File: config.mk
export PLATFORM = asap7
export DESIGN_NAME = ir_nec_rx_flat
export DESIGN_NICKNAME = d
export VERILOG_FILES = /design/src/rtl/ir_nec_rx_pkg.sv /design/src/rtl/ir_nec_rx_if.sv /design/src/rtl/ir_nec_rx_fifo.sv /design/src/rtl/ir_nec_rx.sv /design/src/flat_wrapper.sv
export SDC_FILE = /design/constraint.sdc
export NUM_CORES = 1
export LEC_CHECK = 0
export ABC_AREA = 0
export BUFFER_PORTS_ARGS = -buffer_cell BUFx2_ASAP7_75t_R
export CORE_UTILIZATION = 60
export CORNER = WC
export DETAILED_ROUTE_END_ITERATION = 8
export GPL_TIMING_DRIVEN = 0
export PLACE_DENSITY = 0.91
export SLEW_MARGIN = 10
export SYNTH_ARGS = -nofsm -noshare
export SYNTH_HDL_FRONTEND = slang
export SYNTH_SLANG_ARGS = --single-unit
export TNS_END_PERCENT = 30
File: constraint.sdc
# times in ps, capacitances in fF
create_clock -name PCLK -period 1340 [get_ports PCLK]
set_clock_uncertainty 20 [all_clocks]
set_input_delay 402 -clock PCLK [delete_from_list [all_inputs] [get_ports PCLK]]
set_output_delay 402 -clock PCLK [all_outputs]
set_load 0.5 [all_outputs]
File: src/rtl/ir_nec_rx_pkg.sv
// Shared constants, FSM states and frame layout for the NEC IR receiver.
// NEC_EXT_ADDR_EN: when defined, only the cmd/cmd_n pair is validated (16-bit address).
package ir_nec_pkg;
  localparam int unsigned IVAL_W = 11;

  // Pulse windows, in 10 us ticks
  localparam logic [IVAL_W-1:0] LEAD_MARK_MIN  = 11'd800;
  localparam logic [IVAL_W-1:0] LEAD_MARK_MAX  = 11'd1000;
  localparam logic [IVAL_W-1:0] LEAD_SPACE_MIN = 11'd400;
  localparam logic [IVAL_W-1:0] LEAD_SPACE_MAX = 11'd500;
  localparam logic [IVAL_W-1:0] REP_SPACE_MIN  = 11'd200;
  localparam logic [IVAL_W-1:0] REP_SPACE_MAX  = 11'd250;
  localparam logic [IVAL_W-1:0] BIT_MARK_MIN   = 11'd40;
  localparam logic [IVAL_W-1:0] BIT_MARK_MAX   = 11'd70;
  localparam logic [IVAL_W-1:0] ZERO_MIN       = 11'd40;
  localparam logic [IVAL_W-1:0] ZERO_MAX       = 11'd70;
  localparam logic [IVAL_W-1:0] ONE_MIN        = 11'd140;
  localparam logic [IVAL_W-1:0] ONE_MAX        = 11'd190;

  localparam logic [1:0] REG_STATUS = 2'd0;
  localparam logic [1:0] REG_DATA   = 2'd1;
  localparam logic [1:0] REG_CTRL   = 2'd2;
  localparam logic [1:0] REG_RSVD   = 2'd3;

  typedef enum logic [2:0] {
    ST_IDLE, ST_LEAD_MARK, ST_LEAD_SPACE, ST_BIT_MARK, ST_BIT_SPACE
  } nec_state_e;

  typedef struct packed {
    logic [7:0] cmd_n;
    logic [7:0] cmd;
    logic [7:0] addr_n;
    logic [7:0] addr;
  } nec_frame_t;

  function automatic logic in_win(logic [IVAL_W-1:0] v, logic [IVAL_W-1:0] lo,
                                  logic [IVAL_W-1:0] hi);
    return (v >= lo) && (v <= hi);
  endfunction

  function automatic logic frame_ok(nec_frame_t f);
`ifdef NEC_EXT_ADDR_EN
    return (f.cmd ^ f.cmd_n) == 8'hFF;
`else
    return ((f.addr ^ f.addr_n) == 8'hFF) && ((f.cmd ^ f.cmd_n) == 8'hFF);
`endif
  endfunction
endpackage

File: src/rtl/ir_nec_rx_if.sv
// APB3 slave-side signal bundle for the NEC IR receiver.
interface ir_nec_rx_if;
  logic        PSEL;
  logic        PENABLE;
  logic        PWRITE;
  logic [31:0] PADDR;
  logic [31:0] PWDATA;
  logic        PREADY;
  logic        PSLVERR;
  logic [31:0] PRDATA;

  modport master (output PSEL, PENABLE, PWRITE, PADDR, PWDATA,
                  input  PREADY, PSLVERR, PRDATA);
  modport slave  (input  PSEL, PENABLE, PWRITE, PADDR, PWDATA,
                  output PREADY, PSLVERR, PRDATA);
endinterface

File: src/rtl/ir_nec_rx_fifo.sv
// Frame FIFO; a pop frees a slot for a same-cycle push when full.
module ir_frame_fifo
  import ir_nec_pkg::*;
#(
  parameter int DEPTH = 4
) (
  input  logic                   clk,
  input  logic                   rst_n,
  input  logic                   push,
  input  logic                   pop,
  input  nec_frame_t             din,
  output nec_frame_t             dout,
  output logic                   full,
  output logic                   empty,
  output logic [$clog2(DEPTH):0] count
);
  localparam int AW = $clog2(DEPTH);

  nec_frame_t    mem [DEPTH];
  logic [AW-1:0] wr_ptr, rd_ptr;
  logic          do_push, do_pop;

  assign empty   = (count == '0);
  assign full    = (count == (AW+1)'(DEPTH));
  assign do_pop  = pop & ~empty;
  assign do_push = push & (~full | do_pop);
  assign dout    = mem[rd_ptr];

  always_ff @(posedge clk or negedge rst_n) begin
    if (!rst_n) begin
      wr_ptr <= '0;
      rd_ptr <= '0;
      count  <= '0;
      for (int i = 0; i < DEPTH; i++) mem[i] <= '0;
    end else begin
      if (do_push) begin
        mem[wr_ptr] <= din;
        wr_ptr      <= wr_ptr + AW'(1);
      end
      if (do_pop) rd_ptr <= rd_ptr + AW'(1);
      if (do_push && !do_pop)      count <= count + (AW+1)'(1);
      else if (do_pop && !do_push) count <= count - (AW+1)'(1);
    end
  end
endmodule

File: src/rtl/ir_nec_rx.sv
// NEC IR frame decoder with APB3 register file and frame FIFO.
// NEC_EXT_ADDR_EN selects extended-address frame validation (see ir_nec_pkg).
module ir_nec_rx
  import ir_nec_pkg::*;
#(
  parameter int TICK_DIV   = 1000,
  parameter int FIFO_DEPTH = 4,
  parameter int TMO_TICKS  = 1100
) (
  input  logic        PCLK,
  input  logic        PRESERN,
  ir_nec_rx_if.slave  apb,
  input  logic        ir_in,
  output logic        irq
);
  localparam int PW = (TICK_DIV > 1) ? $clog2(TICK_DIV) : 1;
  localparam int CW = $clog2(FIFO_DEPTH) + 1;

  logic ir_s1, ir_s2, ir_d, fall, rise;
  logic [PW-1:0] pcnt;
  logic tick, tmo;
  logic [IVAL_W-1:0] ival;
  nec_state_e state, state_n;
  logic [5:0]  bcnt, bcnt_n;
  logic [31:0] sh, sh_n;
  logic done, done_n, push;
  logic [1:0] ctrl;
  logic ovf;
  logic rd_acc, wr_acc, pop;
  nec_frame_t fifo_dout;
  logic full, empty;
  logic [CW-1:0] count;
  logic unused_bits;

  assign fall = ir_d & ~ir_s2;
  assign rise = ~ir_d & ir_s2;
  assign tick = (pcnt == PW'(TICK_DIV - 1));
  assign tmo  = (ival == IVAL_W'(TMO_TICKS));

  always_ff @(posedge PCLK or negedge PRESERN) begin
    if (!PRESERN) begin
      {ir_s1, ir_s2, ir_d} <= 3'b111;
      pcnt <= '0;
      ival <= '0;
    end else begin
      {ir_s1, ir_s2, ir_d} <= {ir_in, ir_s1, ir_s2};
      pcnt <= tick ? '0 : pcnt + PW'(1);
      if (fall | rise)       ival <= '0;
      else if (tick && !tmo) ival <= ival + IVAL_W'(1);
    end
  end

  always_ff @(posedge PCLK or negedge PRESERN) begin
    if (!PRESERN) begin
      state <= ST_IDLE;
      bcnt  <= '0;
      sh    <= '0;
      done  <= 1'b0;
    end else begin
      state <= state_n;
      bcnt  <= bcnt_n;
      sh    <= sh_n;
      done  <= done_n;
    end
  end

  always_comb begin
    state_n = state;
    bcnt_n  = bcnt;
    sh_n    = sh;
    done_n  = 1'b0;
    if (!ctrl[0]) state_n = ST_IDLE;
    else if (state != ST_IDLE && tmo) state_n = ST_IDLE;
    else begin
      case (state)
        ST_IDLE:      if (fall) state_n = ST_LEAD_MARK;
        ST_LEAD_MARK: if (rise)
          state_n = in_win(ival, LEAD_MARK_MIN, LEAD_MARK_MAX) ? ST_LEAD_SPACE : ST_IDLE;
        ST_LEAD_SPACE: if (fall) begin
          if (in_win(ival, LEAD_SPACE_MIN, LEAD_SPACE_MAX)) begin
            state_n = ST_BIT_MARK;
            bcnt_n  = '0;
          end else if (in_win(ival, REP_SPACE_MIN, REP_SPACE_MAX)) begin
            state_n = ST_IDLE;  // repeat code carries no new frame
          end else begin
            state_n = ST_IDLE;
          end
        end
        ST_BIT_MARK: if (rise)
          state_n = in_win(ival, BIT_MARK_MIN, BIT_MARK_MAX) ? ST_BIT_SPACE : ST_IDLE;
        ST_BIT_SPACE: if (fall) begin
          if (in_win(ival, ZERO_MIN, ZERO_MAX) || in_win(ival, ONE_MIN, ONE_MAX)) begin
            sh_n    = {in_win(ival, ONE_MIN, ONE_MAX), sh[31:1]};
            bcnt_n  = bcnt + 6'd1;
            done_n  = (bcnt == 6'd31);
            state_n = (bcnt == 6'd31) ? ST_IDLE : ST_BIT_MARK;
          end else begin
            state_n = ST_IDLE;
          end
        end
        default: state_n = ST_IDLE;
      endcase
    end
  end

  // Frame check happens the cycle after the last bit is shifted in
  assign push = done & frame_ok(nec_frame_t'(sh));

  ir_frame_fifo #(.DEPTH(FIFO_DEPTH)) u_fifo (
    .clk(PCLK), .rst_n(PRESERN), .push(push), .pop(pop), .din(nec_frame_t'(sh)),
    .dout(fifo_dout), .full(full), .empty(empty), .count(count)
  );

  assign rd_acc = apb.PSEL & apb.PENABLE & ~apb.PWRITE;
  assign wr_acc = apb.PSEL & apb.PENABLE & apb.PWRITE;
  assign pop    = rd_acc & (apb.PADDR[3:2] == REG_DATA);

  always_ff @(posedge PCLK or negedge PRESERN) begin
    if (!PRESERN) begin
      ctrl <= '0;
      ovf  <= 1'b0;
      irq  <= 1'b0;
    end else begin
      if (wr_acc && apb.PADDR[3:2] == REG_CTRL) ctrl <= apb.PWDATA[1:0];
      if (push && full && !pop) ovf <= 1'b1;
      else if (wr_acc && apb.PADDR[3:2] == REG_STATUS && apb.PWDATA[2]) ovf <= 1'b0;
      irq <= ctrl[1] & ~empty;
    end
  end

  always_comb begin
    apb.PRDATA = '0;
    if (apb.PSEL) begin
      case (apb.PADDR[3:2])
        REG_STATUS: apb.PRDATA = {24'd0, 4'(count), 1'b0, ovf, full, ~empty};
        REG_DATA:   if (!empty) apb.PRDATA = fifo_dout;
        REG_CTRL:   apb.PRDATA = {30'd0, ctrl};
        REG_RSVD:   apb.PRDATA = '0;
        default:    apb.PRDATA = '0;
      endcase
    end
  end

  assign apb.PREADY  = 1'b1;
  assign apb.PSLVERR = 1'b0;
  assign unused_bits = ^{apb.PADDR[31:4], apb.PADDR[1:0], apb.PWDATA[31:3]};
endmodule
File: src/flat_wrapper.sv
// flat-port wrapper written by rule: the top's interface ports become plain ports
module ir_nec_rx_flat import ir_nec_pkg::*;
#(
  parameter int TICK_DIV   = 1000,
  parameter int FIFO_DEPTH = 4,
  parameter int TMO_TICKS  = 1100
)
  (PCLK, PRESERN, ir_in, irq, apb_PSEL, apb_PENABLE, apb_PWRITE, apb_PADDR, apb_PWDATA, apb_PREADY, apb_PSLVERR, apb_PRDATA);
  ir_nec_rx_if apb_i ();
  input  logic PCLK;
  input  logic PRESERN;
  input  logic ir_in;
  output logic irq;
  input wire logic [$bits(apb_i.PSEL)-1:0] apb_PSEL;
  input wire logic [$bits(apb_i.PENABLE)-1:0] apb_PENABLE;
  input wire logic [$bits(apb_i.PWRITE)-1:0] apb_PWRITE;
  input wire logic [$bits(apb_i.PADDR)-1:0] apb_PADDR;
  input wire logic [$bits(apb_i.PWDATA)-1:0] apb_PWDATA;
  output wire logic [$bits(apb_i.PREADY)-1:0] apb_PREADY;
  output wire logic [$bits(apb_i.PSLVERR)-1:0] apb_PSLVERR;
  output wire logic [$bits(apb_i.PRDATA)-1:0] apb_PRDATA;
  assign apb_i.PSEL = apb_PSEL;
  assign apb_i.PENABLE = apb_PENABLE;
  assign apb_i.PWRITE = apb_PWRITE;
  assign apb_i.PADDR = apb_PADDR;
  assign apb_i.PWDATA = apb_PWDATA;
  assign apb_PREADY = apb_i.PREADY;
  assign apb_PSLVERR = apb_i.PSLVERR;
  assign apb_PRDATA = apb_i.PRDATA;
  ir_nec_rx #(.TICK_DIV(TICK_DIV), .FIFO_DEPTH(FIFO_DEPTH), .TMO_TICKS(TMO_TICKS)) u_core (.PCLK(PCLK), .PRESERN(PRESERN), .apb(apb_i), .ir_in(ir_in), .irq(irq));
endmodule
# Yosys cells after proc, flatten, opt, wreduce, memory -nomap -nowiden
# Cells that the tools add are included.
# W data, S select, Z words.
# op_classes
n_reduce_logical,31
mul,0
n_mux,39
addsub,7
bitwise,22
n_eq_ne,22
shifts,0
div,0
order_cmp,11
# op_table
op,count
$mux W32,5
$bwmux W128,1
$pmux W32 S4,1
$bmux W32 S2,1
$demux W32 S2,1
$mux W3,11
$mux W6,4
$mux W11,2
$ne A4 B3 Y1 const B,5
$eq A8 B8 Y1 const B,2
$xor A8 B8 Y8,2
$logic_and A1 B1 Y1,15
$pmux W3 S5,1
$pmux W6 S2,1
$add A11 B1 Y11 const B,1
$eq A11 B11 Y1 const B,1
$ge A11 B10 Y1 const B,1
$ge A11 B6 Y1 const B,1
$ge A11 B8 Y1 const B,1
$ge A11 B9 Y1 const B,1
$le A11 B10 Y1 const B,1
$le A11 B7 Y1 const B,1
$le A11 B8 Y1 const B,1
$le A11 B9 Y1 const B,1
30 further kinds,70
# word_totals
out_inout_bits,35
in_bits,70
rom_bits,0
word_cells,163
memories,0
ramBits,0
ff_bits,205
latch_bits,0

# Logic depth before layout (Yosys ltp)
# Gate-level depths: netlist (run 1).
# logic_depth
word_depth,10
mapped_depth,11
ltp_nobuf,10

# Hierarchy
# Synthesis (run 1) repeated with hierarchy kept, for this count alone.
# hier_totals
hier_cells,1168
hier_area_um2,166.606
# by_module_without_submodules
module,n_inst,cells_each,seq_area_each_um2,area_per_inst_um2
ir_frame_fifo,1,727,51.176,105.661
ir_nec_rx,1,441,26.536,60.944

# Worst setup path after synthesis (run 1)
# OpenSTA, ideal clock, no wires.
# synth_path
kind,input-to-output
start,input apb_PADDR[3]
end,output apb_PRDATA[2]
path_stages,6
arrival_time_ps,614.2
required_time_ps,918.0
slack_ps,303.8
n_path_buf,2
cell_sequence,INVx1 OA211x2 AND2x2 BUFx2 AO32x1 BUFx2
# synth_via
elab_chain_cells,3
word_cells_on_any_way,6
classes_between,eq/ne: 3; mux: 2; reduce/logical: 1
# synth_rtl
item,line_no,rtl
from (decl),flat_wrapper.sv:17,input wire logic [$bits(apb_i.PADDR)-1:0] apb_PADDR;
"$eq A2 B2 Y1, or another cell as far along",ir_nec_rx.sv:134,case (apb.PADDR[3:2])
$pmux W32 S4 *,ir_nec_rx.sv:134,
$mux W32 *,ir_nec_rx.sv:133,if (apb.PSEL) begin
to (decl),flat_wrapper.sv:21,output wire logic [$bits(apb_i.PRDATA)-1:0] apb_PRDATA;
# Every way passes the cells marked *; elsewhere a longest branch is shown, timed or not.

# Worst setup path in the final report (run 1)
# layout_path
start,input apb_PADDR[3]
end,output apb_PRDATA[4]
# Same word-level chain as after synthesis.

==> results.md, run 1 <==
* Static Leak at 2450 nW
* Syn Std Cell Area at 170 sq um
* WP data required at roughly 920 ps
* Reg-to-reg setup timing slack at between 600 and 700 ps
* Final Util at 0.689
* Total track usage at 0.115
* Ys async rst share at 1.00
* Slew headroom at 0.522
* Max Cap Viol at 0
* FILL cells at around 1200
* Clock root buffer: BUFx4
* Final Hold Violating Endpoints at 0
* Slowest Stage Delay on Critical Path at 58 ps
* Antenna Nets Post-Route at 0
* Clock latency on the worst-skew pair at around 140 ps
* Top post-synthesis cells by area: DFFASRHQNx1 (46%), AOI21x1 (9.1%), AND2x4 (7.7%)
* HPWL Detailed at 2390 microns
* Data arrival, critical path at 726 ps
* CP Launch Type: primary input
* Slew @ Worst Pin at 153 ps
* Antenna cells at 0
* Via density at 7.45
* H-tree depth at 1
* Layout cell share with drive strength beyond 1 at 0.340
* Maximum vdd drop at 0.000919 V
* FF+latch count, synth at 205
* Worst Reg-to-Reg Cells at 11
* Clk slew on worst S/H paths at 21 ps
* Number of global-route vias before repair at 10400
* Iter 0 DRT Violations at just under 300
* DR WL/cell at 2.23 microns
* Placeable core area at 281 sq um
* Critical path's slowest cell: AO32x1
* Achievable frequency at 0.871 GHz
* Setup crit end kind: output pin
* Post-CTS Resized at 0
* Top_reg_cell synth: DFFASRHQNx1
* Cells after Synth at around 1100
* CTS Buffer Depth at 3
* Die height at 18.8 microns
* Total wire length at 3400 microns
* CTS Sinks at 205
* Area grow syn2layout at 13.7%
* Register area share after synthesis at 0.456
* Pre-antenna DRT Iters at 4
* # DRC at 0
* Gp weighted congestion at about 0.59
* Num CTS Buffers at 25
* First-pass GRT wire length at 5400 microns
* Pin count of the biggest net entering global routing at 68
* Outcome: complete, no violations
* Via count at between 10000 and 15000
* IO Count at 105
* PwrDens at 1650 nW/um^2
* Hold Crit Depth at 1
* Final TNS setup at 0 ps
* Setup WS pre-CTS at 194 ps
* Nets at 1460
* Post-CTS Setup Bufs at 0
* Crit-path most repeated cell: BUFx2
* Count leader, synth: DFFASRHQNx1
* Std-Cell Rows at a little over 60
* DIE WIDTH at 18.8 microns
* Finish-stage setup viols at 0
* WHS at roughly 50 ps
* Netlist cell types at 40
* Min Tclk post-route at roughly 1100 ps
* Fin crit share at 0.857
* HP Class: reg -> reg
* Syn Area/Cell at 0.153 sq um
* Setup CP Type: in -> out
* Synth warn at 1
* Post-CTS Hold Fix Bufs at 0
* Die ar. at ~360 sq um
* TritonCTS clock tree: built
* Synth area leader: DFFASRHQNx1
* RSZ-0062 raised after global routing: no
* Synth cell count leaders: DFFASRHQNx1 (205), AOI21x1 (133), NAND2x1 (103), INVx1 (98), AND2x4 (90)
* Overflow after GRT at 0
* Final Max Slew Viols at 0
* IO buf count at 43
* Worst-path fanout max at 10
* Area occupied by registers at 77.7 sq um
* Final worst slack at 192 ps
* Crit path cell chain: BUFx2, INVx1, OA211x2, AND2x2, BUFx2, AO32x1, BUFx2, BUFx2
* Area share of the largest cell type after synthesis at 0.456
* Multi-input logic area at 78.3 sq um
* Initial Util at 0.606
==> routing by layer <==
metal	global-route usage	up-vias	routed length, microns
M1	-	4059	-
M2	0.257	6380	1050
M3	0.261	864	1860
M4	0.0195	82	421
M5	0.0187	0	77
M6	0	0	0
M7	0	-	0
==> cell type report <==
cell class | count | area share
clock buffers | 41 | 0.0312
multi-input cells | 697 | 0.405
inverters | 98 | 0.0221
clock inverters | 2 | 0.000753
well taps | 124 | 0.0187
flip-flops and latches | 205 | 0.401
plain buffers | 109 | 0.0511
tie cells | 207 | 0.0468
repair buffers | 46 | 0.0235
==> flip-flops by register name (all words and copies together) (netlist names), 2 cells and up <==
name	flops
u_core.ctrl	2
u_core.sh	32
u_core.ival	11
u_core.pcnt	10
u_core.state	3
u_core.bcnt	6
u_core.u_fifo.count	3
u_core.u_fifo.mem	128
u_core.u_fifo.wr_ptr	2
u_core.u_fifo.rd_ptr	2
==> critical path: cells and delay by family <==
kind,cells,cell delay (ps)
buf+inv,5,168
simple gates,1,41
compound gates,2,114
==> final timing paths <==
kind,from,to
max in group asynchronous,PRESERN,u_core.ir_s1
worst max register to register,u_core.sh[30],u_core.u_fifo.count[2]
worst min-delay path,u_core.ir_s1,u_core.ir_s2
worst min register to register,u_core.ir_s1,u_core.ir_s2
min in group asynchronous,PRESERN,u_core.u_fifo.mem[18]
worst max-delay path,apb_PADDR[3],apb_PRDATA[4]
==> where the power goes <==
| part | switching [W] | total [W] | leakage (nW) | internal (W) |
|---|---|---|---|---|
| combinational | 0.0000516 | 0.0000935 | 1830 | 0.0000400 |
| clock | 0.0000488 | 0.000115 | 111 | 0.0000657 |
| sequential | 0.00000393 | 0.000111 | 507 | 0.000107 |
| total | 0.000104 | 0.000319 | 2450 | 0.000212 |
==> kinds of logic after synthesis <==
| group | count (synthesis) | share of synthesized area |
|---|---|---|
| XOR/XNOR | 29 | 0.0277 |
| adder cells (fa/ha/maj) | 1 | 0.00120 |
| buffers and inverters | 207 | 0.0833 |
| flip-flops | 205 | 0.456 |
| other | 2 | 0.000514 |
| AO/OA/AOI/OAI | 315 | 0.211 |
| AND/OR/NAND/NOR | 352 | 0.220 |
==> through the flow <==
stage               total power, W  instance area [sq um]  cells
global route              0.000329                    194   1529
global placement          0.000205                    186   1483
CTS                       0.000319                    194   1529
floorplan                 0.000185                    179   1316
finish                    0.000319                    194   1529
detailed placement        0.000206                    187   1486
==> layout by cell type, fill, tap and decap left out, types with 3 or more instances in the layout <==
master       synthesis  final
TIEHIx1              1    206
DFFASRHQNx1        205    205
AOI21x1            133    133
BUFx2               59    110
NAND2x1            103    103
INVx1               98     98
AND2x4              90     90
OA21x2              65     65
OA211x2             62     62
AND3x1              48     48
BUFx8                0     30
BUFx3               29     29
AND2x2              23     23
BUFx6f              21     21
AO21x1              21     21
OR3x1               18     18
NOR2x1              17     17
XOR2x2              15     15
OR4x1               14     14
OAI21x1             14     14
XNOR2x2             10     10
AND5x1               9      9
OR5x1                8      8
AND4x1               6      6
OR2x2                6      6
NOR3x1               5      5
AO32x1               5      5
XNOR2x1              4      4
OR5x2                3      3
AO221x1              3      3
BUFx4                0      3
BUFx24               0      3
(Power assumes the default switching activity.)
==> run 2, diff against run 1 <==
--- a/config.mk
+++ b/config.mk
@@ -6,9 +6,10 @@
 export NUM_CORES = 1
 export LEC_CHECK = 0
 export ABC_AREA = 0
-export BUFFER_PORTS_ARGS = -buffer_cell BUFx2_ASAP7_75t_R
+export BUFFER_PORTS_ARGS = -buffer_cell BUFx4_ASAP7_75t_R
 export CORE_UTILIZATION = 60
 export CORNER = WC
+export CTS_CLUSTER_SIZE = 25
 export DETAILED_ROUTE_END_ITERATION = 8
 export GPL_TIMING_DRIVEN = 0
 export PLACE_DENSITY = 0.91
==> run 2 against run 1 <==
Against the previous run: die area did not move; register-to-register slack worse by 2 ps; power is 1.9% higher; flip-flop and latch count unchanged; sequential share of layout area down 0.30 points; clock power hardly changed; setup slack worse by 2.5 ps; non-clock buffer count unchanged; fmax down 0.22%; worst hold slack worse by 0.073 ps; count of clock-buffer cells in the layout shrank 1.
==> results.md, run 2 (same netlist as run 1, synthesis figures left out) <==
* Post-CTS Hold Fix Bufs at 0 (unchanged)
* FILL cells at 1221 (-0.57%)
* Die height at 18.8 microns (unchanged)
* Clock root buffer: BUFx4
* Post-CTS Setup Bufs at 0 (unchanged)
* Clk slew on worst S/H paths at 21 ps (about the same)
* CP Launch Type: primary input
* Global-route track usage on M2 at 0.257 (-0.000880)
* Total track usage at 0.115 (-0.000317)
* M4 usage at 0.0210 (+0.00153)
* IO buf count at 43 (unchanged)
* Setup crit end kind: output pin
* CTS Buffer Depth at 3 (unchanged)
* Antenna cells at 0 (unchanged)
* Achievable frequency at 0.869 GHz (-0.22%)
* Overflow after GRT at 0 (unchanged)
* Final TNS setup at 0 ps (unchanged)
* Fin crit share at 0.859 (+0.00185)
* Min Tclk post-route at 1151 ps (+2.48 ps)
* First-pass GRT wire length at 5380 microns (-0.28%)
* Commonest non-fill, non-tap cell in the layout: TIEHIx1
* HP Class: reg -> reg
* Placed cell areas at 189 sq um (+0.67%)
* # DRC at 0 (unchanged)
* Die ar. at 355 sq um (unchanged)
* WP data required at 918 ps (about the same)
* Nets at 1460 (unchanged)
* Top reg by flops: u_core.u_fifo.mem
* Gp weighted congestion at 0.593 (+0.53%)
* Layout cell share with drive strength beyond 1 at 0.338 (-0.00141)
* TritonCTS clock tree: built
* Max Cap Viol at 0 (unchanged)
* Pin count of the biggest net entering global routing at 79 (+16%)
* CTS Sinks at 205 (unchanged)
* Std-Cell Rows at 62 (unchanged)
* HPWL Detailed at 2410 microns (+0.87%)
* Grt peak-use layer: M3
* Initial Util at 0.606 (unchanged)
* Via count at 11500 (+0.97%)
* Num CTS Buffers at 25 (unchanged)
* DIE WIDTH at 18.8 microns (unchanged)
* Clock latency on the worst-skew pair at 143 ps (about the same)
* Outcome: complete, no violations
* Worst-path fanout max at 10 (unchanged)
* Slew @ Worst Pin at 194 ps (+41.5 ps)
* Setup CP Type: in -> out
* Static Leak at 2520 nW (+2.7%)
* Largest regs: u_core.u_fifo.mem x128, u_core.sh x32, u_core.ival x11
* Most frequent cells in the layout: TIEHIx1 (206), DFFASRHQNx1 (205), AOI21x1 (133)
* Final Util at 0.694 (+0.00514)
* Final Hold Violating Endpoints at 0 (unchanged)
* Maximum vdd drop at 0.000809 V (-12%)
* Area grow syn2layout at 14.5%
* Total power at 0.000325 W (+1.9%)
* Post-CTS Resized at 0 (unchanged)
* H-tree depth at 1 (unchanged)
* RSZ-0062 raised after global routing: no
* IO Count at 105 (unchanged)
* Number of global-route vias before repair at 10500 (+0.60%)
* Finish-stage setup viols at 0 (unchanged)
* PwrDens at 1670 nW/um^2 (+1.1%)
* Setup WS pre-CTS at 191 ps (-2.69 ps)
* Final worst slack at 189 ps (-2.48 ps)
* Slew headroom at 0.392 (-0.130)
* Antenna Nets Post-Route at 0 (unchanged)
* Via density at 7.53 (+1.2%)
* Data arrival, critical path at 729 ps (+2 ps)
* Post-route design area at 195 sq um (+0.75%)
* M3 usage at 0.259 (-0.00210)
* Final Max Slew Viols at 0 (unchanged)
* Placeable core area at 281 sq um (unchanged)
* Max reg flops at 128 (unchanged)
* DR WL/cell at 2.23 microns (+0.34%)
* Iter 0 DRT Violations at 293 (-1.0%)
* Total wire length at 3410 microns (+0.15%)
* Pre-antenna DRT Iters at 4 (unchanged)
run 2: layout make-up:
type | count | area (sq um) | area share
sequential | 205 | 77.7 | 0.398
buffer | 109 | 9.90 | 0.0508
inverter | 98 | 4.29 | 0.0220
tap | 124 | 3.62 | 0.0185
timing repair buffer | 46 | 5.80 | 0.0297
multi-input combinational | 697 | 78.3 | 0.402
tie | 207 | 9.05 | 0.0464
clock buffer | 40 | 6.37 | 0.0327
run 2: report_power, final:
group / internal, W / switching (W) / leakage (nW)
Sequential: 0.000107 / 0.00000378 / 507
Combinational: 0.0000421 / 0.0000518 / 1890
Clock: 0.0000701 / 0.0000482 / 118
Total: 0.000219 / 0.000104 / 2520
run 2: critical path, cell delays in order:
cell and delay, ps:
BUFx4 36, INVx1 17, OA211x2 56, AND2x2 40
BUFx2 53, AO32x1 58, BUFx2 30, BUFx4 37
run 2: path summary, 6_finish.rpt:
kind | start | endpoint | slack [ps] | depth (start not counted)
worst max-delay path | apb_PADDR[3] | apb_PRDATA[4] | 189 | 8
worst min-delay path | u_core.ir_s1 | u_core.ir_s2 | 48 | 1
worst max register to register | u_core.sh[9] | u_core.u_fifo.count[2] | 689 | 11
worst min register to register | u_core.ir_s1 | u_core.ir_s2 | 48 | 1
max in group asynchronous | PRESERN | u_core.ir_s1 | 852 | 3
min in group asynchronous | PRESERN | u_core.u_fifo.mem[82] | 256 | 2
run 2: metrics by stage:
stage / instances / hold slack (ps)
after floorplan: 1316 / 47.2
after global placement: 1483 / 48.8
after detailed placement: 1486 / 48.9
after CTS: 1526 / 49.1
after global routing: 1526 / 49.7
final: 1526 / 48.5
run 2: routing by layer:
metal	vias up	wire (microns)
M1	4055	-
M2	6424	1050
M3	908	1860
M7	-	0
M6	0	6
M4	104	405
M5	4	85
